This run uses the IHP SG13G2 PDK with a modified .lib file. The gates' delay, capacitance and power values were changed, so the results differ from those of the original IHP SG13G2. The other PDK files (.lef, .gds, wire RC) are unchanged.

[src/rtl/punch_detector_if.sv]
// punch_detector_if: groups the per-frame glove position bus and the punch
// result bus of punch_detector.
//
// Signals
//   frame_valid          one-cycle strobe, glob_* valid this cycle
//   glob_glove{1,2}{x,y} global glove coordinates in mm, unsigned
//   punch{1,2}           one-cycle punch pulse per glove
//   dir{1,2}             punch direction, 1 = +x, 0 = -x
//   speed{1,2}           peak |dx| (mm/frame) of the last punch, held
//
// Modports
//   master : frame source / game logic side (drives frame_valid, glob_*)
//   slave  : punch_detector side (drives punch*, dir*, speed*)
interface punch_detector_if #(
    parameter int DATA_W = 16
);
    logic              frame_valid;
    logic [DATA_W-1:0] glob_glove1x;
    logic [DATA_W-1:0] glob_glove1y;
    logic [DATA_W-1:0] glob_glove2x;
    logic [DATA_W-1:0] glob_glove2y;
    logic              punch1;
    logic              punch2;
    logic              dir1;
    logic              dir2;
    logic [DATA_W-1:0] speed1;
    logic [DATA_W-1:0] speed2;

    modport master (
        output frame_valid, glob_glove1x, glob_glove1y, glob_glove2x, glob_glove2y,
        input  punch1, punch2, dir1, dir2, speed1, speed2
    );

    modport slave (
        input  frame_valid, glob_glove1x, glob_glove1y, glob_glove2x, glob_glove2y,
        output punch1, punch2, dir1, dir2, speed1, speed2
    );
endinterface

[src/rtl/punch_detector.sv]
// punch_detector: per-glove punch detection from per-frame global glove
// positions. Each glove is tracked independently; a punch is declared when
// the forward horizontal speed |dx| stays at or above SPEED_THRESH with a
// constant sign for MIN_FRAMES consecutive frames. After a punch the glove
// ignores motion for COOLDOWN_FRAMES frames before re-arming.
//
// Ports
//   clk    system clock
//   reset  synchronous, active-high reset
//   bus    punch_detector_if.slave: frame_valid, glob_glove{1,2}{x,y} in;
//          punch{1,2}, dir{1,2}, speed{1,2} out (all outputs registered)
//
// Optional feature (compile-time macro PUNCH_HEIGHT_CHECK_EN):
//   defined   -> a frame only qualifies when Y_MIN <= y <= Y_MAX
//   undefined -> y inputs and Y_MIN/Y_MAX are ignored
module punch_detector #(
    parameter int DATA_W          = 16,
    parameter int SPEED_THRESH    = 40,
    parameter int MIN_FRAMES      = 3,
    parameter int COOLDOWN_FRAMES = 8,
    parameter int Y_MIN           = 800,
    parameter int Y_MAX           = 2000
) (
    input logic             clk,
    input logic             reset,
    punch_detector_if.slave bus
);

    localparam int RUN_W  = $clog2(MIN_FRAMES + 1);
    localparam int COOL_W = (COOLDOWN_FRAMES > 0) ? $clog2(COOLDOWN_FRAMES + 1) : 1;

    localparam logic [RUN_W-1:0]  RUN_TARGET = RUN_W'(MIN_FRAMES);
    localparam logic [RUN_W-1:0]  RUN_ONE    = RUN_W'(1);
    localparam logic [COOL_W-1:0] COOL_INIT  = COOL_W'(COOLDOWN_FRAMES);
    localparam logic [COOL_W-1:0] COOL_ONE   = COOL_W'(1);
    localparam logic [DATA_W-1:0] THRESH     = DATA_W'(SPEED_THRESH);

    typedef enum logic [1:0] {
        IDLE     = 2'd0,
        RUN      = 2'd1,
        COOLDOWN = 2'd2
    } state_t;

    // |d| of a (DATA_W+1)-bit signed difference, clamped to DATA_W bits.
    function automatic logic [DATA_W-1:0] abs_sat(input logic signed [DATA_W:0] d);
        logic [DATA_W:0] mag;
        mag = d[DATA_W] ? $unsigned(-d) : $unsigned(d);
        return mag[DATA_W] ? {DATA_W{1'b1}} : mag[DATA_W-1:0];
    endfunction

    logic [DATA_W-1:0] x_in [2];
    assign x_in[0] = bus.glob_glove1x;
    assign x_in[1] = bus.glob_glove2x;

`ifdef PUNCH_HEIGHT_CHECK_EN
    localparam logic [DATA_W-1:0] YMIN = DATA_W'(Y_MIN);
    localparam logic [DATA_W-1:0] YMAX = DATA_W'(Y_MAX);

    logic [DATA_W-1:0] y_in [2];
    assign y_in[0] = bus.glob_glove1y;
    assign y_in[1] = bus.glob_glove2y;
`else
    localparam bit unused_ybounds = (Y_MIN <= Y_MAX);
    logic [2*DATA_W-1:0] unused_y;
    assign unused_y = {bus.glob_glove1y, bus.glob_glove2y};
`endif

    // The very first frame after reset only loads the previous-x registers,
    // so no bogus dx against the reset value of 0 is ever evaluated.
    logic primed;

    always_ff @(posedge clk) begin
        if (reset) begin
            primed <= 1'b0;
        end else if (bus.frame_valid) begin
            primed <= 1'b1;
        end
    end

    for (genvar g = 0; g < 2; g++) begin : g_glove
        state_t             state, state_nxt;
        logic [DATA_W-1:0]  x_prev;
        logic [RUN_W-1:0]   run, run_nxt;
        logic [DATA_W-1:0]  peak, peak_nxt;
        logic               dir_run, dir_run_nxt;
        logic [COOL_W-1:0]  cool, cool_nxt;
        logic               fire;

        logic signed [DATA_W:0] dx_p0;
        logic [DATA_W-1:0]      mag_p0;
        logic                   pos_p0;
        logic                   height_ok_p0;
        logic                   strong_p0;

        logic               punch_p1;
        logic               dir_p1;
        logic [DATA_W-1:0]  speed_p1;

        // ---- stage p0: frame delta and qualification (combinational) ----
        assign dx_p0  = $signed({1'b0, x_in[g]}) - $signed({1'b0, x_prev});
        assign mag_p0 = abs_sat(dx_p0);
        assign pos_p0 = ~dx_p0[DATA_W];

`ifdef PUNCH_HEIGHT_CHECK_EN
        assign height_ok_p0 = (y_in[g] >= YMIN) && (y_in[g] <= YMAX);
`else
        assign height_ok_p0 = 1'b1;
`endif

        // Meets speed (and height) on this frame; the sign match against
        // the running direction is checked inside the FSM.
        assign strong_p0 = primed && height_ok_p0 && (mag_p0 >= THRESH);

        always_comb begin
            state_nxt   = state;
            run_nxt     = run;
            peak_nxt    = peak;
            dir_run_nxt = dir_run;
            cool_nxt    = cool;
            fire        = 1'b0;

            if (bus.frame_valid) begin
                case (state)
                    IDLE: begin
                        if (strong_p0) begin
                            dir_run_nxt = pos_p0;
                            run_nxt     = RUN_ONE;
                            peak_nxt    = mag_p0;
                            state_nxt   = RUN;
                        end
                    end
                    RUN: begin
                        if (strong_p0 && (pos_p0 == dir_run)) begin
                            run_nxt  = (run >= RUN_TARGET) ? RUN_TARGET : run + RUN_ONE;
                            peak_nxt = (mag_p0 > peak) ? mag_p0 : peak;
                        end else if (strong_p0) begin
                            // Fast reversal: drop the old run and start a
                            // new one in the opposite direction right away.
                            dir_run_nxt = pos_p0;
                            run_nxt     = RUN_ONE;
                            peak_nxt    = mag_p0;
                        end else begin
                            run_nxt   = '0;
                            state_nxt = IDLE;
                        end
                    end
                    COOLDOWN: begin
                        if (cool <= COOL_ONE) begin
                            cool_nxt  = '0;
                            state_nxt = IDLE;
                        end else begin
                            cool_nxt = cool - COOL_ONE;
                        end
                    end
                    default: begin
                        state_nxt = IDLE;
                    end
                endcase

                // Completion is checked on the updated run count so a run
                // started from IDLE also fires when MIN_FRAMES is 1.
                if ((state_nxt == RUN) && (run_nxt >= RUN_TARGET)) begin
                    fire      = 1'b1;
                    run_nxt   = '0;
                    cool_nxt  = COOL_INIT;
                    state_nxt = COOLDOWN;
                end
            end
        end

        // ---- stage p1: registered state and outputs ----
        always_ff @(posedge clk) begin
            if (reset) begin
                state    <= IDLE;
                x_prev   <= '0;
                run      <= '0;
                peak     <= '0;
                dir_run  <= 1'b0;
                cool     <= '0;
                punch_p1 <= 1'b0;
                dir_p1   <= 1'b0;
                speed_p1 <= '0;
            end else begin
                state    <= state_nxt;
                run      <= run_nxt;
                peak     <= peak_nxt;
                dir_run  <= dir_run_nxt;
                cool     <= cool_nxt;
                punch_p1 <= fire;
                if (bus.frame_valid) begin
                    x_prev <= x_in[g];
                end
                if (fire) begin
                    dir_p1   <= dir_run_nxt;
                    speed_p1 <= peak_nxt;
                end
            end
        end
    end

    assign bus.punch1 = g_glove[0].punch_p1;
    assign bus.punch2 = g_glove[1].punch_p1;
    assign bus.dir1   = g_glove[0].dir_p1;
    assign bus.dir2   = g_glove[1].dir_p1;
    assign bus.speed1 = g_glove[0].speed_p1;
    assign bus.speed2 = g_glove[1].speed_p1;

endmodule

[src/flat_wrapper.sv]
// flat-port wrapper written by rule: the top's interface ports become plain ports
module punch_detector_flat 
#(
    parameter int DATA_W          = 16,
    parameter int SPEED_THRESH    = 40,
    parameter int MIN_FRAMES      = 3,
    parameter int COOLDOWN_FRAMES = 8,
    parameter int Y_MIN           = 800,
    parameter int Y_MAX           = 2000
)
  (clk, reset, bus_frame_valid, bus_glob_glove1x, bus_glob_glove1y, bus_glob_glove2x, bus_glob_glove2y, bus_punch1, bus_punch2, bus_dir1, bus_dir2, bus_speed1, bus_speed2);
  punch_detector_if #(.DATA_W(DATA_W)) bus_i ();
  input logic clk;
  input logic reset;
  input wire logic [$bits(bus_i.frame_valid)-1:0] bus_frame_valid;
  input wire logic [$bits(bus_i.glob_glove1x)-1:0] bus_glob_glove1x;
  input wire logic [$bits(bus_i.glob_glove1y)-1:0] bus_glob_glove1y;
  input wire logic [$bits(bus_i.glob_glove2x)-1:0] bus_glob_glove2x;
  input wire logic [$bits(bus_i.glob_glove2y)-1:0] bus_glob_glove2y;
  output wire logic [$bits(bus_i.punch1)-1:0] bus_punch1;
  output wire logic [$bits(bus_i.punch2)-1:0] bus_punch2;
  output wire logic [$bits(bus_i.dir1)-1:0] bus_dir1;
  output wire logic [$bits(bus_i.dir2)-1:0] bus_dir2;
  output wire logic [$bits(bus_i.speed1)-1:0] bus_speed1;
  output wire logic [$bits(bus_i.speed2)-1:0] bus_speed2;
  assign bus_i.frame_valid = bus_frame_valid;
  assign bus_i.glob_glove1x = bus_glob_glove1x;
  assign bus_i.glob_glove1y = bus_glob_glove1y;
  assign bus_i.glob_glove2x = bus_glob_glove2x;
  assign bus_i.glob_glove2y = bus_glob_glove2y;
  assign bus_punch1 = bus_i.punch1;
  assign bus_punch2 = bus_i.punch2;
  assign bus_dir1 = bus_i.dir1;
  assign bus_dir2 = bus_i.dir2;
  assign bus_speed1 = bus_i.speed1;
  assign bus_speed2 = bus_i.speed2;
  punch_detector #(.DATA_W(DATA_W), .SPEED_THRESH(SPEED_THRESH), .MIN_FRAMES(MIN_FRAMES), .COOLDOWN_FRAMES(COOLDOWN_FRAMES), .Y_MIN(Y_MIN), .Y_MAX(Y_MAX)) u_core (.clk(clk), .reset(reset), .bus(bus_i));
endmodule
[config.mk]
export PLATFORM = ihp-sg13g2
export DESIGN_NAME = punch_detector_flat
export DESIGN_NICKNAME = d
export VERILOG_FILES = /design/src/rtl/punch_detector_if.sv /design/src/rtl/punch_detector.sv /design/src/flat_wrapper.sv
export SDC_FILE = /design/constraint.sdc
export NUM_CORES = 1
export LEC_CHECK = 0
export ABC_AREA = 1
export BUFFER_PORTS_ARGS = -buffer_cell sg13g2_buf_1
export CAP_MARGIN = 20
export CORE_UTILIZATION = 35
export CTS_CLUSTER_SIZE = 5
export DETAILED_ROUTE_END_ITERATION = 7
export LIB_FILES = /design/modified/sg13g2_stdcell_typ_1p20V_25C.lib
export PLACE_DENSITY = 0.56
export SYNTH_ARGS = -nofsm -noshare
export SYNTH_HDL_FRONTEND = slang
export SYNTH_SLANG_ARGS = --single-unit
[constraint.sdc]
create_clock -name clk -period 4.1 [get_ports clk]
set_clock_uncertainty 0.1 [all_clocks]
set_input_delay 0.41 -clock clk [delete_from_list [all_inputs] [get_ports clk]]
set_output_delay 0.41 -clock clk [all_outputs]
set_load 0.05 [all_outputs]
[ihp-sg13g2_excerpts/config.mk]
# From ihp-sg13g2/config.mk (excerpt)
# The design's config.mk overrides what is set with ?=.
export DONT_USE_CELLS += \
sg13g2_lgcp_1 \
sg13g2_sighold \
sg13g2_slgcp_1 \
sg13g2_dfrbp_2
export IO_PLACER_V ?= Metal2
export IO_PLACER_H ?= Metal3
export CORE_MARGIN ?= 17.5
export PLACE_DENSITY ?= 0.65
export MIN_ROUTING_LAYER    ?= Metal2
export MAX_ROUTING_LAYER    ?= Metal5
[ihp-sg13g2_excerpts/tech.lef]
# From ihp-sg13g2/lef/sg13g2_tech.lef (excerpt)
LAYER Metal1
  TYPE ROUTING ;
  DIRECTION HORIZONTAL ;
  PITCH 0.42 ;
  WIDTH 0.16 ;
END Metal1
LAYER Metal2
  TYPE ROUTING ;
  DIRECTION VERTICAL ;
  PITCH 0.48 ;
  WIDTH 0.20 ;
END Metal2
LAYER Metal3
  TYPE ROUTING ;
  DIRECTION HORIZONTAL ;
  PITCH 0.42 ;
  WIDTH 0.20 ;
END Metal3
LAYER Metal4
  TYPE ROUTING ;
  DIRECTION VERTICAL ;
  PITCH 0.48 ;
  WIDTH 0.20 ;
END Metal4
LAYER Metal5
  TYPE ROUTING ;
  DIRECTION HORIZONTAL ;
  PITCH 0.42 ;
  WIDTH 0.20 ;
END Metal5
# From ihp-sg13g2/lef/sg13g2_stdcell.lef (excerpt)
SITE CoreSite
  CLASS CORE ;
  SIZE 0.48 BY 3.78 ;
END CoreSite
[ihp-sg13g2_excerpts/setRC.tcl]
# From ihp-sg13g2/setRC.tcl (excerpt)
# Resistance in kohm and capacitance in pF, per um of wire. Final timing uses extracted values instead.
set_layer_rc -layer Metal2 -resistance 2.53519E-03 -capacitance 1.69121E-04
set_layer_rc -layer Metal3 -resistance 1.54329E-03 -capacitance 1.82832E-04
set_layer_rc -layer Metal4 -resistance 6.31424E-04 -capacitance 1.66454E-04
set_layer_rc -layer Metal5 -resistance 6.84051E-04 -capacitance 8.57431E-05
set_wire_rc -signal -resistance 2.07259E-03 -capacitance 1.73072E-04
set_wire_rc -clock -resistance 2.48603E-03 -capacitance 1.44812E-04
[ihp-sg13g2_excerpts/modified/cells.lib]
/* Modified .lib (not the original IHP SG13G2 values) */
/* Excerpt of the modified library that the flow read. Cells: for some kinds of gate, the type with
   the most total area after synthesis of run 1. It also covers part of the worst setup path after
   layout of run 1. Some of that path's arcs have their delay table, with only the index points near
   the path's slews and loads. Of an arc's conditions, only those that set its delay on the path are
   kept. Further tables are examples, with their first few index points only. Other cells,
   attributes and tables are omitted. */
/* /design/modified/sg13g2_stdcell_typ_1p20V_25C.lib (modified) */
library (sg13g2_stdcell_typ_1p20V_25C) {
  delay_model : table_lookup;
  capacitive_load_unit (1,pf);
  leakage_power_unit : "1pW";
  time_unit : "1ns";
  voltage_unit : "1V";
  nom_voltage : 1.2;
  power_lut_template (POWER_7x7ds1) {
    variable_1 : input_transition_time;
    variable_2 : total_output_net_capacitance;
  }
  lu_table_template (TIMING_DELAY_7x7ds1) {
    variable_1 : input_net_transition;
    variable_2 : total_output_net_capacitance;
  }
  power_lut_template (passive_POWER_7x1ds1) {
    variable_1 : input_transition_time;
  }
  cell (sg13g2_a21oi_1) {
    area : 9.072;
    cell_leakage_power : 59.528;
    pin (Y) {
      direction : "output";
      function : "!((A1*A2)+B1)";
      timing () {
        related_pin : "A1";
        timing_sense : negative_unate;
        timing_type : combinational;
        cell_rise (TIMING_DELAY_7x7ds1) {
          index_1 ("0.0186, 0.0966");
          index_2 ("0.001, 0.0234");
          values ( \
            "0.0539467, 0.205508", \
            "0.083545, 0.242836" \
          );
        }
      }
    }
    pin (A1) {
      direction : "input";
      capacitance : 0.00289336;
      rise_capacitance : 0.00286648;
      fall_capacitance : 0.00292024;
    }
    pin (A2) {
      direction : "input";
      capacitance : 0.00292751;
      rise_capacitance : 0.00297199;
      fall_capacitance : 0.00288303;
    }
    pin (B1) {
      direction : "input";
      capacitance : 0.00276316;
      rise_capacitance : 0.00283085;
      fall_capacitance : 0.00269548;
    }
  }
  cell (sg13g2_and2_1) {
    area : 9.072;
    cell_leakage_power : 89.4465;
    pin (X) {
      direction : "output";
      function : "(A*B)";
      timing () {
        related_pin : "A";
        timing_sense : positive_unate;
        timing_type : combinational;
        cell_rise (TIMING_DELAY_7x7ds1) {
          index_1 ("0.0186, 0.0966, 0.174");
          index_2 ("0.001, 0.0234");
          values ( \
            "0.0497231, 0.101311", \
            "0.0738654, 0.126184", \
            "0.0897082, 0.142646" \
          );
        }
      }
    }
    pin (A) {
      direction : "input";
      capacitance : 0.00195777;
      rise_capacitance : 0.00195916;
      fall_capacitance : 0.00195637;
    }
    pin (B) {
      direction : "input";
      capacitance : 0.00195281;
      rise_capacitance : 0.00199391;
      fall_capacitance : 0.00191171;
    }
  }
  cell (sg13g2_buf_1) {
    area : 7.2576;
    cell_leakage_power : 75.0156;
    pin (X) {
      direction : "output";
      function : "A";
      timing () {
        related_pin : "A";
        timing_sense : positive_unate;
        timing_type : combinational;
        cell_fall (TIMING_DELAY_7x7ds1) {
          index_1 ("0.0186, 0.0966, 0.174");
          index_2 ("0.001, 0.0234");
          values ( \
            "0.0389967, 0.0798393", \
            "0.0632562, 0.105181", \
            "0.0780115, 0.120963" \
          );
        }
      }
    }
    pin (A) {
      direction : "input";
      capacitance : 0.00221812;
      rise_capacitance : 0.00224688;
      fall_capacitance : 0.00218937;
    }
  }
  cell (sg13g2_dfrbpq_1) {
    area : 48.9888;
    cell_leakage_power : 444.149;
    pin (Q) {
      direction : "output";
      function : "IQ";
      timing () {
        related_pin : "CLK";
        timing_sense : non_unate;
        timing_type : rising_edge;
        cell_rise (TIMING_DELAY_7x7ds1) {
          index_1 ("0.0186, 0.0966");
          index_2 ("0.001, 0.0234");
          values ( \
            "0.146933, 0.208263", \
            "0.18225, 0.24412" \
          );
        }
      }
    }
    pin (CLK) {
      direction : "input";
      capacitance : 0.00213265;
      rise_capacitance : 0.0022864;
      fall_capacitance : 0.00195328;
      internal_power () {
        rise_power (passive_POWER_7x1ds1) {
          index_1 ("0.0186, 0.0966");
          values ( \
            "0.0117096, 0.0113001" \
          );
        }
      }
    }
    pin (D) {
      direction : "input";
      capacitance : 0.00109311;
      rise_capacitance : 0.00108534;
      fall_capacitance : 0.00110088;
    }
    pin (RESET_B) {
      direction : "input";
      capacitance : 0.00391673;
      rise_capacitance : 0.00392437;
      fall_capacitance : 0.00391035;
    }
    ff (IQ,IQN) {
      clear : "RESET_B'";
      clocked_on : "CLK";
      next_state : "D";
    }
  }
  cell (sg13g2_inv_1) {
    area : 5.4432;
    cell_leakage_power : 37.1719;
    pin (Y) {
      direction : "output";
      function : "!(A)";
      timing () {
        related_pin : "A";
        timing_sense : negative_unate;
        timing_type : combinational;
        cell_rise (TIMING_DELAY_7x7ds1) {
          index_1 ("0.0186, 0.0966, 0.174");
          index_2 ("0.001, 0.0234, 0.039");
          values ( \
            "0.0283793, 0.117158, 0.176829", \
            "0.0549701, 0.175783, 0.237832", \
            "0.0682538, 0.222221, 0.291507" \
          );
        }
      }
    }
    pin (A) {
      direction : "input";
      capacitance : 0.00286745;
      rise_capacitance : 0.0029192;
      fall_capacitance : 0.00281571;
    }
  }
  cell (sg13g2_nand2_1) {
    area : 7.2576;
    cell_leakage_power : 43.0602;
    pin (Y) {
      direction : "output";
      function : "!(A*B)";
      internal_power () {
        related_pin : "B";
        rise_power (POWER_7x7ds1) {
          index_1 ("0.0186, 0.0966, 0.174");
          index_2 ("0.001, 0.0234, 0.039");
          values ( \
            "0.00163043, 0.00175375, 0.00173312", \
            "0.00150292, 0.00163996, 0.00164431", \
            "0.00160016, 0.00158842, 0.00161944" \
          );
        }
      }
    }
    pin (A) {
      direction : "input";
      capacitance : 0.00222217;
      rise_capacitance : 0.00225428;
      fall_capacitance : 0.00219005;
    }
    pin (B) {
      direction : "input";
      capacitance : 0.00229315;
      rise_capacitance : 0.00238394;
      fall_capacitance : 0.00220235;
    }
  }
  cell (sg13g2_nand3_1) {
    area : 9.072;
    pin (Y) {
      direction : "output";
      function : "!(A*B*C)";
      timing () {
        related_pin : "A";
        timing_sense : negative_unate;
        timing_type : combinational;
        cell_fall (TIMING_DELAY_7x7ds1) {
          index_1 ("0.0186, 0.0966");
          index_2 ("0.001, 0.0234, 0.039");
          values ( \
            "0.0351437, 0.144194, 0.218645", \
            "0.0555365, 0.173665, 0.248539" \
          );
        }
      }
    }
    pin (A) {
      direction : "input";
      capacitance : 0.00221742;
      rise_capacitance : 0.00224512;
      fall_capacitance : 0.00218973;
    }
    pin (B) {
      direction : "input";
      capacitance : 0.00231731;
      rise_capacitance : 0.00239848;
      fall_capacitance : 0.00223613;
    }
    pin (C) {
      direction : "input";
      capacitance : 0.00229396;
      rise_capacitance : 0.00238719;
      fall_capacitance : 0.00220073;
    }
  }
  cell (sg13g2_nor2_1) {
    area : 7.2576;
    cell_leakage_power : 59.7049;
    pin (Y) {
      direction : "output";
      function : "!(A+B)";
      internal_power () {
        related_pin : "B";
        rise_power (POWER_7x7ds1) {
          index_1 ("0.0186, 0.0966, 0.174");
          index_2 ("0.001, 0.0234");
          values ( \
            "0.00231879, 0.0027525", \
            "0.0022322, 0.00248956", \
            "0.00239216, 0.0024666" \
          );
        }
      }
    }
    pin (A) {
      direction : "input";
      capacitance : 0.00304068;
      rise_capacitance : 0.00301218;
      fall_capacitance : 0.00306918;
    }
    pin (B) {
      direction : "input";
      capacitance : 0.00291906;
      rise_capacitance : 0.00299277;
      fall_capacitance : 0.00284534;
    }
  }
  cell (sg13g2_nor2b_2) {
    area : 12.7008;
    pin (Y) {
      direction : "output";
      function : "!(A+!B_N)";
      timing () {
        related_pin : "A";
        timing_sense : negative_unate;
        timing_type : combinational;
        cell_rise (TIMING_DELAY_7x7ds1) {
          index_1 ("0.0186, 0.0966");
          index_2 ("0.001, 0.0468");
          values ( \
            "0.0233486, 0.126858", \
            "0.038992, 0.153705" \
          );
        }
      }
    }
    pin (A) {
      direction : "input";
      capacitance : 0.00567165;
      rise_capacitance : 0.00582798;
      fall_capacitance : 0.00551533;
    }
    pin (B_N) {
      direction : "input";
      capacitance : 0.00268047;
      rise_capacitance : 0.00272502;
      fall_capacitance : 0.00263592;
    }
  }
  cell (sg13g2_o21ai_1) {
    area : 9.072;
    cell_leakage_power : 92.4472;
    pin (Y) {
      direction : "output";
      function : "!((A1+A2)*B1)";
      timing () {
        related_pin : "B1";
        timing_sense : negative_unate;
        timing_type : combinational;
        when : "(!A1 * A2)";
        cell_rise (TIMING_DELAY_7x7ds1) {
          index_1 ("0.0186, 0.0966");
          index_2 ("0.001, 0.0234");
          values ( \
            "0.0199206, 0.0789359", \
            "0.0379939, 0.111915" \
          );
        }
      }
    }
    pin (A1) {
      direction : "input";
      capacitance : 0.00286582;
      rise_capacitance : 0.00294455;
      fall_capacitance : 0.00278708;
    }
    pin (A2) {
      direction : "input";
      capacitance : 0.00283951;
      rise_capacitance : 0.00299841;
      fall_capacitance : 0.00268061;
    }
    pin (B1) {
      direction : "input";
      capacitance : 0.00272819;
      rise_capacitance : 0.00280468;
      fall_capacitance : 0.00265169;
    }
  }
  cell (sg13g2_or2_1) {
    area : 9.072;
    cell_leakage_power : 60.8944;
    pin (X) {
      direction : "output";
      function : "(A+B)";
      timing () {
        related_pin : "A";
        timing_sense : positive_unate;
        timing_type : combinational;
        cell_rise (TIMING_DELAY_7x7ds1) {
          index_1 ("0.0186, 0.0966, 0.174");
          index_2 ("0.001, 0.0234, 0.039");
          values ( \
            "0.0501664, 0.108883, 0.147539", \
            "0.0832421, 0.142425, 0.181127", \
            "0.104572, 0.164529, 0.203195" \
          );
        }
      }
    }
    pin (A) {
      direction : "input";
      capacitance : 0.00232062;
      rise_capacitance : 0.00231174;
      fall_capacitance : 0.0023295;
    }
    pin (B) {
      direction : "input";
      capacitance : 0.00215929;
      rise_capacitance : 0.00220802;
      fall_capacitance : 0.00211055;
    }
  }
  cell (sg13g2_tiehi) {
    area : 7.2576;
    cell_leakage_power : 36.001;
    pin (L_HI) {
      direction : "output";
      function : "1";
    }
  }
  cell (sg13g2_xnor2_1) {
    area : 14.5152;
    cell_leakage_power : 107.122;
    pin (Y) {
      direction : "output";
      function : "!(A^B)";
      timing () {
        related_pin : "A";
        timing_sense : non_unate;
        timing_type : combinational;
        cell_rise (TIMING_DELAY_7x7ds1) {
          index_1 ("0.0186, 0.0966");
          index_2 ("0.001, 0.0234");
          values ( \
            "0.0652753, 0.223698", \
            "0.0983254, 0.2623" \
          );
        }
      }
    }
    pin (A) {
      direction : "input";
      capacitance : 0.00421634;
      rise_capacitance : 0.00424124;
      fall_capacitance : 0.00419145;
    }
    pin (B) {
      direction : "input";
      capacitance : 0.00381623;
      rise_capacitance : 0.00383221;
      fall_capacitance : 0.00380026;
    }
  }
}
(results with the modified .lib)
# Use of the excerpt's cells after synthesis of run 1
[synth_cells_by_type] cell="dfrbpq_1" count=119 area_um2=5829.7
[synth_cells_by_type] cell="nand2_1" count=423 area_um2=3070.0
[synth_cells_by_type] cell="nor2_1" count=193 area_um2=1400.7
[synth_cells_by_type] cell="o21ai_1" count=110 area_um2=997.9
[synth_cells_by_type] cell="nand3_1" count=109 area_um2=988.8
[synth_cells_by_type] cell="inv_1" count=136 area_um2=740.3
[synth_cells_by_type] cell="a21oi_1" count=51 area_um2=462.7
[synth_cells_by_type] cell="xnor2_1" count=31 area_um2=450.0
[synth_cells_by_type] cell="and2_1" count=42 area_um2=381.0
[synth_cells_by_type] cell="buf_1" count=40 area_um2=290.3
[synth_cells_by_type] cell="nor2b_2" count=11 area_um2=139.7
[synth_cells_by_type] cell="or2_1" count=1 area_um2=9.1
[synth_cells_by_type] cell="tiehi" count=1 area_um2=7.3
[synth_cells_by_type] cell="other types (20)" count=224 area_um2=2403.9
[synth_cells_by_type] cell="total" count=1491 area_um2=17171.3

# Worst setup path after layout of run 1, arc by arc
# Loads are pin plus wire capacitance. Wire resistance can move a delay away from a plain table lookup.
[layout_path_start] path_kind="input -> register" input_arrival_ns=0.4100
[layout_arcs] cell="buf_1" pins="A -> X" edges="fall -> fall" wire_delay_in_ns=0.0000 in_slew_ns=0.0000 load_pF=0.0164 cell_delay_ns=0.0608
[layout_arcs] cell="nor2b_2" pins="A -> Y" edges="fall -> rise" wire_delay_in_ns=0.0004 in_slew_ns=0.0433 load_pF=0.0208 cell_delay_ns=0.0744
[layout_arcs] cell="o21ai_1" pins="A1 -> Y" edges="rise -> fall" wire_delay_in_ns=0.0004 in_slew_ns=0.0781 load_pF=0.0092 cell_delay_ns=0.0791
[layout_arcs] cell="nand2_1" pins="A -> Y" edges="fall -> rise" wire_delay_in_ns=0.0001 in_slew_ns=0.0570 load_pF=0.0048 cell_delay_ns=0.0367
[layout_arcs] cell="nand2_2" pins="A -> Y" edges="rise -> fall" wire_delay_in_ns=0.0000 in_slew_ns=0.0378 load_pF=0.0093 cell_delay_ns=0.0416
[layout_arcs] cell="nand2_2" pins="A -> Y" edges="fall -> rise" wire_delay_in_ns=0.0001 in_slew_ns=0.0332 load_pF=0.0054 cell_delay_ns=0.0246
[layout_arcs] cell="nand2_2" pins="A -> Y" edges="rise -> fall" wire_delay_in_ns=0.0000 in_slew_ns=0.0312 load_pF=0.0141 cell_delay_ns=0.0485
[layout_arcs] cell="nand2_2" pins="A -> Y" edges="fall -> rise" wire_delay_in_ns=0.0003 in_slew_ns=0.0429 load_pF=0.0079 cell_delay_ns=0.0298
[layout_arcs] cell="nand3_1" pins="A -> Y" edges="rise -> fall" wire_delay_in_ns=0.0001 in_slew_ns=0.0344 load_pF=0.0136 cell_delay_ns=0.1018
[layout_arcs] cell="nand3_1" pins="A -> Y" edges="fall -> rise" wire_delay_in_ns=0.0003 in_slew_ns=0.1064 load_pF=0.0040 cell_delay_ns=0.0497
[layout_arcs] cell="nand2_1" pins="A -> Y" edges="rise -> fall" wire_delay_in_ns=0.0000 in_slew_ns=0.0374 load_pF=0.0110 cell_delay_ns=0.0636
[layout_arcs] cell="nand2_1" pins="A -> Y" edges="fall -> rise" wire_delay_in_ns=0.0001 in_slew_ns=0.0602 load_pF=0.0034 cell_delay_ns=0.0336
[layout_arcs] cell="(+12 left out)"
[layout_arcs] cell="nand4_1" pins="A -> Y" edges="rise -> fall" wire_delay_in_ns=0.0001 in_slew_ns=0.1496 load_pF=0.0090 cell_delay_ns=0.1325
[layout_arcs] cell="nand2_2" pins="A -> Y" edges="fall -> rise" wire_delay_in_ns=0.0002 in_slew_ns=0.1230 load_pF=0.0344 cell_delay_ns=0.0907
[layout_arcs] cell="buf_1" pins="A -> X" edges="rise -> rise" wire_delay_in_ns=0.0006 in_slew_ns=0.0782 load_pF=0.0328 cell_delay_ns=0.1236
[layout_arcs] cell="buf_1" pins="A -> X" edges="rise -> rise" wire_delay_in_ns=0.0007 in_slew_ns=0.1032 load_pF=0.0185 cell_delay_ns=0.1008
[layout_arcs] cell="buf_1" pins="A -> X" edges="rise -> rise" wire_delay_in_ns=0.0003 in_slew_ns=0.0620 load_pF=0.0282 cell_delay_ns=0.1090
[layout_arcs] cell="nand2_1" pins="A -> Y" edges="rise -> fall" wire_delay_in_ns=0.0002 in_slew_ns=0.0894 load_pF=0.0053 cell_delay_ns=0.0579
[layout_arcs] cell="o21ai_1" pins="B1 -> Y" edges="fall -> rise" wire_delay_in_ns=0.0000 in_slew_ns=0.0423 load_pF=0.0063 cell_delay_ns=0.0404
[layout_arcs] cell="nand2_1" pins="B -> Y" edges="rise -> fall" wire_delay_in_ns=0.0001 in_slew_ns=0.0809 load_pF=0.0030 cell_delay_ns=0.0510
[layout_arcs] cell="nand2_1" pins="B -> Y" edges="fall -> rise" wire_delay_in_ns=0.0000 in_slew_ns=0.0331 load_pF=0.0029 cell_delay_ns=0.0295
[layout_arcs] cell="nand2_1" pins="A -> Y" edges="rise -> fall" wire_delay_in_ns=0.0000 in_slew_ns=0.0220 load_pF=0.0035 cell_delay_ns=0.0334
[layout_arcs] cell="nand2_1" pins="A -> Y" edges="fall -> rise" wire_delay_in_ns=0.0000 in_slew_ns=0.0314 load_pF=0.0083 cell_delay_ns=0.0386
[layout_arcs] cell="and2_1" pins="A -> X" edges="rise -> rise" wire_delay_in_ns=0.0000 in_slew_ns=0.0381 load_pF=0.0033 cell_delay_ns=0.0610
[layout_path_end] t_arrival_ns=2.9963 required_ns=4.1477 slack_ns=1.1515

(results with the modified .lib)
==> results.ini, run 1 <==
[die]
dieArea_sq_um=65800
rows=58
core_sq_um=48400
die_h_um=257
dieWidth_um=257
ios=103
taps=0
start_util=0.355

[outcome]
status=complete, but fails checks
violations=max-fanout violations

[logic_synthesis]
post-synth-top-area-cell=dfrbpq_1
synthTopCellsByArea=dfrbpq_1, nand2_1, nor2_1
ys_ff_latch=119
ys_warn_count=1
netlist.area_leader.share=0.340
yosysSeqAreaShare=0.340
synthDistinctLibCells=33
syn_area_sq_um=17200
syn_inst=1491
syn_area_per_cell_sq_um=11.5

[place]
finalWeightedCongestion=0.469
portBuffers=70
dp.final_hpwl_um=26200
dpl_cell_area_sq_um=18500

[drt]
dr.pass1.iters=4
drt-total-wl_um=32600
routed_via_density=5.14
ant_nets=0
drtIter0Drc=282
wl_per_cell_um=18.6
route.detailed.drc=0
num_vias=8993

[sta]
period_minus_slack_ns=2.95
min_period_over_period=0.719
hold_violations=0
fmax_ghz=0.339
slew_violations=0
relSlewSlack=0.891
drv_fanout=1
worstMarginPinSlew_ns=0.272
setup_violations=0
rsz0062_at_grt=no
fin_setup_tns_ns=0
whs_ns=0.161

[pwr]
internal-power_mw=2.77
netSwitchingPower_uw=894
p_leak_nw=1150
switching_share=0.244
sequentialPowerShare=0.481
ir_worst_vdd_v=0.0130
clockPowerShare=0.343
p_comb_frac=0.176
power_density_nw_per_um2=183

[clocking]
hold_buffers=0
cts_tree=done
clock-sinks=119
cts_buffers=49
cts_setup_buffers=0
clkSlewWorstSetupHoldPaths_ns=0.02
clkLatencyLatePin_ns=0.26
clk_path_buf_depth=3
root_buffer=buf_8
cts_htree_levels=5
cts-resized-gates=0

[critical_path]
end_kind=flop
crit_family=simple AND/OR/NAND/NOR gates
required_ns=4.15
critPathArrivalTime_ns=3.00
path_buf_inv=5
critPathMaxFanout=8
critical_path_class=input port to flop
crit_top_cell=nand2_1
slowest_delay_ns=0.24
critPathLaunchType=input port
critPathSlowestCell=xor2_1

[cells_and_area]
fin_area_sq_um=20000
area_growth_pct=16.6
antenna-diode-count=0
final_nets=1810
final_layout_size_suffix_gt1_frac=0.0617

[min_path]
hold_path_class=flop to flop

[run]
maxCapViolCount=0

[global_routing]
grt_pass1_vias=9231
grt_first_pass_wirelength_um=53600
grt_start_max_net_pins=17
track_usage=0.0667
grt_antenna_before_repair=0
grt-ovfl-total=0

==> flip-flops by register name, summed over array words and instances, names as in the netlist <==
register and flops:
u_core.bus.dir1 1, u_core.bus.dir2 1, u_core.bus.punch1 1, u_core.bus.punch2 1
u_core.bus.speed1 16, u_core.bus.speed2 16, u_core.g_glove.cool 8, u_core.g_glove.dir_run 2
u_core.g_glove.peak 32, u_core.g_glove.run 4, u_core.g_glove.state 4, u_core.g_glove.x_prev 32
u_core.primed 1
==> through the flow <==
stage | cells | setup WS (ns) | power [mW] | util
2_1_floorplan | 1609 | 1.70 | 2.26 | -
5_1_grt | 1750 | 0.731 | 3.87 | 0.414
6_report | 1750 | 1.15 | 3.66 | 0.414
3_5_place_dp | 1692 | 0.842 | 2.41 | 0.381
4_1_cts | 1750 | 1.09 | 3.70 | 0.414
3_3_place_gp | 1692 | 0.891 | 2.40 | 0.381
==> logic make-up after synthesis <==
logic type / Yosys count / share of synthesized area
DFF: 119 / 0.340
AOI/OAI and AO/OA: 171 / 0.0919
other: 1 / 0.000423
buffers and inverters: 211 / 0.0857
xor gates and xnor gates: 47 / 0.0397
and+or+nand+nor: 942 / 0.443
==> routing by layer <==
metal,vias up,GRT usage,wire (um)
Metal1,5137,-,-
Metal2,3781,0.155,17200
Metal3,75,0.115,15100
Metal4,0,0,358
Metal5,-,0,0
==> Yosys cell counts, drive strengths merged <==
library cell / count
a21oi: 52
or2: 1
o21ai: 110
and2: 42
xnor2: 31
inv: 144
xor2: 16
a21o: 3
nor3: 15
nand3: 109
nand4: 13
nand2b: 37
buf: 67
nor2b: 65
tiehi: 1
nand2: 447
nor4: 4
nor2: 205
a22oi: 6
dfrbpq: 119
nand3b: 4
==> placed cells by master (no fill, tap or decap), drive strengths merged <==
master    n
a21o      3
a21oi    52
a22oi     6
and2     42
buf     208
dfrbpq  119
inv     144
nand2   447
nand2b   37
nand3   109
nand3b    4
nand4    13
nor2    205
nor2b    65
nor3     15
nor4      4
o21ai   110
or2       1
tiehi   119
xnor2    31
xor2     16
==> final cells by class <==
class                   instances  area, sq um
multi-input cells            1160         9860
tie cells                     119          864
clock buffers                  58         1570
flip-flops and latches        119         5830
inverters                     144          806
fillers                      3237        28400
repair buffers                150         1090
==> power by group through the flow <==
| stage | logic [mW] | clock network (mW) | registers (mW) |
|---|---|---|---|
| 3_5_place_dp | 0.643 | 0 | 1.77 |
| 6_report | 0.646 | 1.26 | 1.76 |
| 5_1_grt | 0.758 | 1.34 | 1.76 |
| 3_3_place_gp | 0.631 | 0 | 1.77 |
| 2_1_floorplan | 0.504 | 0 | 1.76 |
| 4_1_cts | 0.649 | 1.29 | 1.76 |
==> tightest hold or removal path, cell delays in order, from the launching register on <==
cell and delay, ns:
dfrbpq_1 0.16, nor2_1 0.05, nor3_1 0.03
==> path summary, 6_finish.rpt <==
path	endpoint	depth (start not counted)	start	slack [ns]
min	u_core.bus.dir2	2	u_core.bus.dir2	0.16
max	u_core.g_glove[1].peak[8]	36	bus_glob_glove2x[0]	1.15
max reg2reg	u_core.g_glove[1].peak[8]	35	u_core.g_glove[1].x_prev[0]	1.15
min reg2reg	u_core.bus.dir2	2	u_core.bus.dir2	0.16
Power figures use the tool's default switching activity.
==> inputs of run 2 (changes only) <==
ABC_AREA = 0   (was 1)
PLACE_DENSITY = 0.57   (was 0.56)
clock period = 2.5 ns   (was 4.1 ns; I/O delays follow)
(results with the modified .lib)
==> results.ini, run 2 <==
[outcome]
status=complete, but fails checks
violations=max-fanout violations, negative setup slack

[drt]
highest_layer=Metal5
num_vias=13033
dr.pass1.iters=5
routed-wl-metal3_um=22300
wl_metal2_um=25300
routed_via_density=5.50
wl_per_cell_um=20.9
drt-total-wl_um=49600
routed-wl-metal4_um=1960
drtIter0Drc=648
ant_nets=0
route.detailed.drc=0

[sta]
fmax_ghz=0.331
hold_violations=0
worstMarginPinSlew_ns=0.240
relSlewSlack=0.904
drv_fanout=1
fin_setup_tns_ns=-31.27
slew_violations=0
rsz0062_at_grt=yes
layout_setup_ws_ns=-0.523
setup_violations=84
min_period_over_period=1.21
period_minus_slack_ns=3.02

[pwr]
sequentialPowerShare=0.446
clockPowerShare=0.319
internal-power_mw=4.81
p_leak_nw=1120
switching_share=0.257
p_comb_frac=0.234
power_mw=6.48
power_density_nw_per_um2=232
netSwitchingPower_mw=1.67
ir_worst_vdd_v=0.00511

[place]
dp.final_hpwl_um=38200
portBuffers=70
preCtsSetupSlack_ns=-0.602
dp_cells=2133
finalWeightedCongestion=0.473

[global_routing]
grt-ovfl-total=0
grt_start_max_net_pins=17
grt_pass1_vias=13091
track_usage=0.0899
grt_first_pass_wirelength_um=79300
grt_antenna_before_repair=0

[logic_synthesis]
ys.flop_type=dfrbpq_1
yosysSeqAreaShare=0.305
post-synth-top-count-cell=nand2_1
synthTopCellsByArea=dfrbpq_1, nand2_1, a21oi_1
ys_warn_count=1
netlist.area_leader.share=0.305
yosys-top-cells-count=nand2_1, a21oi_1, nor2_1, o21ai_1, dfrbpq_1
syn_inst=1512
syn_area_per_cell_sq_um=12.7
synthDistinctLibCells=36
ys_ff_latch=119
syn_area_sq_um=19100
post-synth-top-area-cell=dfrbpq_1

[cells_and_area]
antenna-diode-count=0
final_nets=2430
top_regs=u_core.g_glove.peak (32), u_core.g_glove.x_prev (32)
layout_common_cells=buf_1, nand2_1, o21ai_1, tiehi, nor2_1
final_cells=2370
final_util=0.519
layout_commonest_cell=buf_1
n_fill_cell=3219
final_layout_size_suffix_gt1_frac=0.132
area_growth_pct=46.0

[die]
ios=103
start_util=0.356
die_h_um=269
core_sq_um=53800
dieArea_sq_um=72300
rows=61
dieWidth_um=269
taps=0

[critical_path]
critical_path_class=flop to flop
critPathArrivalTime_ns=3.06
critPathLaunchType=flop
slowest_delay_ns=0.25
reg2reg_slack_ns=-0.52
critPathMaxFanout=6
critPathSlowestCell=mux2_1
end_kind=flop
path_buf_inv=7
required_ns=2.54
cp_cell_sequence=nor2b_2 > a221oi_1 > buf_2 > o21ai_1 > a21oi_2 > or4_1 > nand3_1 > buf_1 > o21ai_1 > a221oi_1 > buf_2 > xnor2_1 > mux2_1 > a221oi_1 > buf_2 > nor4_2 > a221oi_1 > a22oi_1 > buf_4 > buf_1 > buf_8 > a21oi_2 > a21o_1 > a21oi_2
crit_top_cell=a221oi_1
crit_family=compound AO/OA/AOI/OAI gates

[clocking]
cts_tree=done
root_buffer=buf_8
cts_buffers=49
cts_htree_levels=5
clkLatencyLatePin_ns=0.28
clock-sinks=119
clk_path_buf_depth=3
clkSlewWorstSetupHoldPaths_ns=0.02

[run]
maxCapViolCount=0

[min_path]
hold_path_class=input port to flop

run 2: cell types whose count changed after synthesis, sizes merged, moves of 23 or more:
cell    change
a22oi      +24
a21o       +39
inv        -76
nor3       +43
a221oi     +32
xnor2      +24
buf        +70
nand3      -47
a21oi      +83
mux2       +29
nor2b      -23
nand2     -265
and3       +29
nor2       -78
run 2: per-stage QoR:
stage | hold WS (ns) | cell area (sq um)
after floorplan | 0.157 | 20300
after global placement | 0.140 | 23900
after detailed placement | 0.142 | 23900
after CTS | 0.0648 | 27300
after global routing | 0.0225 | 27900
final | 0.0804 | 27900
run 2: repair_timing:
action | in CTS | in global routing
pin swaps | 134 | 106
endpoints found under the hold margin | 0 | 0
gates resized for setup | 123 | 96
hold buffers | 0 | 0
endpoints found under the setup margin | 86 | 86
setup buffers | 175 | 60
run 2: final timing paths:
path / start / to / cells after the start
min reg2reg: u_core.bus.speed1[1] / u_core.bus.speed1[1] / 2
max: u_core.g_glove[0].x_prev[0] / u_core.bus.speed1[10] / 24
min: bus_glob_glove1x[8] / u_core.g_glove[0].x_prev[8] / 3
max reg2reg: u_core.g_glove[0].x_prev[0] / u_core.bus.speed1[10] / 24
run 2: layout make-up:
class                   count  area [sq um]  area share
flip-flops and latches    119          5840       0.209
multi-input cells        1187         12400       0.443
clock buffers              58          1570      0.0562
repair buffers            819          6920       0.248
inverters                  68           381      0.0136
tie cells                 119           864      0.0309
run 2: worst min-delay path: cells and delay by family:
kind                   cells  cell delay [ns]
buffers and inverters      1             0.05
and+or+nand+nor            1             0.03
AOI/OAI and AO/OA          1             0.06
run 2: metal layers:
layer   GRT usage  vias up
Metal1          -     6928
Metal2      0.213     5789
Metal3      0.150      312
Metal4    0.00345        4
Metal5          0        -
run 2: power by group through the flow:
stage / Combinational (mW) / Sequential (mW) / Clock, mW
6_report: 1.52 / 2.89 / 2.07
5_1_grt: 1.70 / 2.90 / 2.22
4_1_cts: 1.43 / 2.89 / 2.10
3_5_place_dp: 1.28 / 2.90 / 0
3_3_place_gp: 1.26 / 2.90 / 0
2_1_floorplan: 0.829 / 2.88 / 0
run 2: logic make-up (layout without fill, tap and decap cells):
| kind of cell | after synthesis | after routing | share of synthesized area |
|---|---|---|---|
| compound gates | 363 | 363 | 0.193 |
| other cells | 1 | 119 | 0.000379 |
| xor+xnor | 79 | 79 | 0.0599 |
| flops | 119 | 119 | 0.305 |
| simple gates | 716 | 716 | 0.338 |
| mux | 29 | 29 | 0.0275 |
| buf+inv | 205 | 945 | 0.0764 |
==> inputs of run 3 (changes only) <==
HOLD_SLACK_MARGIN = 0.1   (was default)
PLACE_DENSITY = 0.56   (was 0.57)
REMOVE_ABC_BUFFERS = 1   (was default)
(results with the modified .lib)
==> results.ini, run 3 (synthesized netlist as in run 2, its figures left out) <==
[clocking]
cts_buffers=49
clkSlewWorstSetupHoldPaths_ns=0.02
root_buffer=buf_8
cts_htree_levels=5
cts_tree=done
clkLatencyLatePin_ns=0.26
clock-sinks=119
clk_path_buf_depth=3

[sta]
layout_setup_ws_ns=-0.527
fmax_ghz=0.330
drv_fanout=1
hold_violations=0
relSlewSlack=0.885
rsz0062_at_grt=yes
period_minus_slack_ns=3.03
min_period_over_period=1.21
setup_violations=86
worstMarginPinSlew_ns=0.289
slew_violations=0
whs_ns=0.114

[drt]
ant_nets=0
drt-total-wl_um=48900
wl_metal2_um=28100
drtIter0Drc=819
routed-wl-metal4_um=2100
dr.pass1.iters=5
route.detailed.drc=0
routed-wl-metal3_um=18700
num_vias=12930
routed_via_density=5.56
wl_per_cell_um=21.0

[run]
maxCapViolCount=0

[pwr]
ir_worst_vdd_v=0.0111
p_leak_nw=1130
power_density_nw_per_um2=234

[global_routing]
grt_pass1_vias=12464
grt-ovfl-total=0
grt_first_pass_wirelength_um=77400
grt_antenna_before_repair=0
track_usage=0.0873
grt_start_max_net_pins=17

[cells_and_area]
top_regs=u_core.g_glove.peak (32), u_core.g_glove.x_prev (32)
layout_commonest_cell=buf_1
final_layout_size_suffix_gt1_frac=0.123
final_cells=2324
area_growth_pct=43.7
antenna-diode-count=0
layout_common_cells=buf_1, nand2_1, o21ai_1, tiehi, dfrbpq_1
final_util=0.511
final_nets=2384

[critical_path]
end_kind=flop
critPathArrivalTime_ns=3.07
crit_top_cell=buf_1
critical_path_class=flop to flop
required_ns=2.55
critPathSlowestCell=a21o_1
critPathMaxFanout=5
path_buf_inv=20
critPathLaunchType=flop
slowest_delay_ns=0.17
crit_family=compound AO/OA/AOI/OAI gates

[place]
finalWeightedCongestion=0.475
dp_cells=2119
preCtsSetupSlack_ns=-0.735
portBuffers=70
dp.final_hpwl_um=37400

[outcome]
violations=max-fanout violations, negative setup slack
status=complete, but fails checks

[die]
ios=103
die_h_um=269
start_util=0.356
core_sq_um=53800
taps=0
rows=61
dieArea_sq_um=72300
dieWidth_um=269

[min_path]
hold_path_class=input port to flop

run 3: cell type report:
| class | instances | area [sq um] |
|---|---|---|
| fill | 3256 | 26300 |
| multi-input combinational | 1187 | 12300 |
| timing repair buffer | 773 | 6520 |
| sequential | 119 | 5830 |
| clock buffer | 58 | 1570 |
| tie | 119 | 864 |
| inverter | 68 | 377 |
run 3: where the power goes:
part | internal [mW] | switching [mW] | total [mW]
combinational | 0.628 | 0.830 | 1.46
clock | 1.31 | 0.791 | 2.10
sequential | 2.84 | 0.0452 | 2.88
total | 4.78 | 1.67 | 6.45
run 3: worst paths after layout:
check | from | slack [ns] | endpoint | cells past startpoint
min reg2reg | u_core.bus.speed1[12] | 0.15 | u_core.bus.speed1[12] | 2
min | bus_glob_glove2x[6] | 0.11 | u_core.g_glove[1].x_prev[6] | 4
max reg2reg | u_core.g_glove[0].x_prev[1] | -0.53 | u_core.bus.speed1[8] | 37
max | u_core.g_glove[0].x_prev[1] | -0.53 | u_core.bus.speed1[8] | 37
run 3: what timing repair did:
action                     in CTS  in global routing
setup endpoints to repair      86                 86
setup buffers                 119                 50
pin swaps                      95                 99
hold buffers                   11                  0
resized for setup              94                 87
hold endpoints to repair       11                  0
cloned                          0                  0
run 3: routing by layer:
metal | up-vias | share of wire | GRT usage
Metal2 | 5755 | 0.58 | 0.237
Metal3 | 342 | 0.38 | 0.121
Metal5 | - | 0 | 0
Metal4 | 0 | 0.043 | 0.00333
Metal1 | 6833 | - | -
run 3: worst reg2reg max path, delay by kind of cell (launching register included):
| kind | cells | stage delay [ns] |
|---|---|---|
| compound gates | 12 | 1.20 |
| buf+inv | 20 | 1.12 |
| flops | 1 | 0.16 |
| simple gates | 5 | 0.33 |
run 3: through the flow:
step | total power, mW | instance area [sq um] | setup TNS [ns]
after floorplan | 3.62 | 18900 | -84.23
after global placement | 4.14 | 23700 | -42.23
after detailed placement | 4.17 | 23700 | -43.74
after CTS | 6.39 | 26700 | -22.99
after global routing | 6.77 | 27500 | -49.82
final | 6.45 | 27500 | -32.00
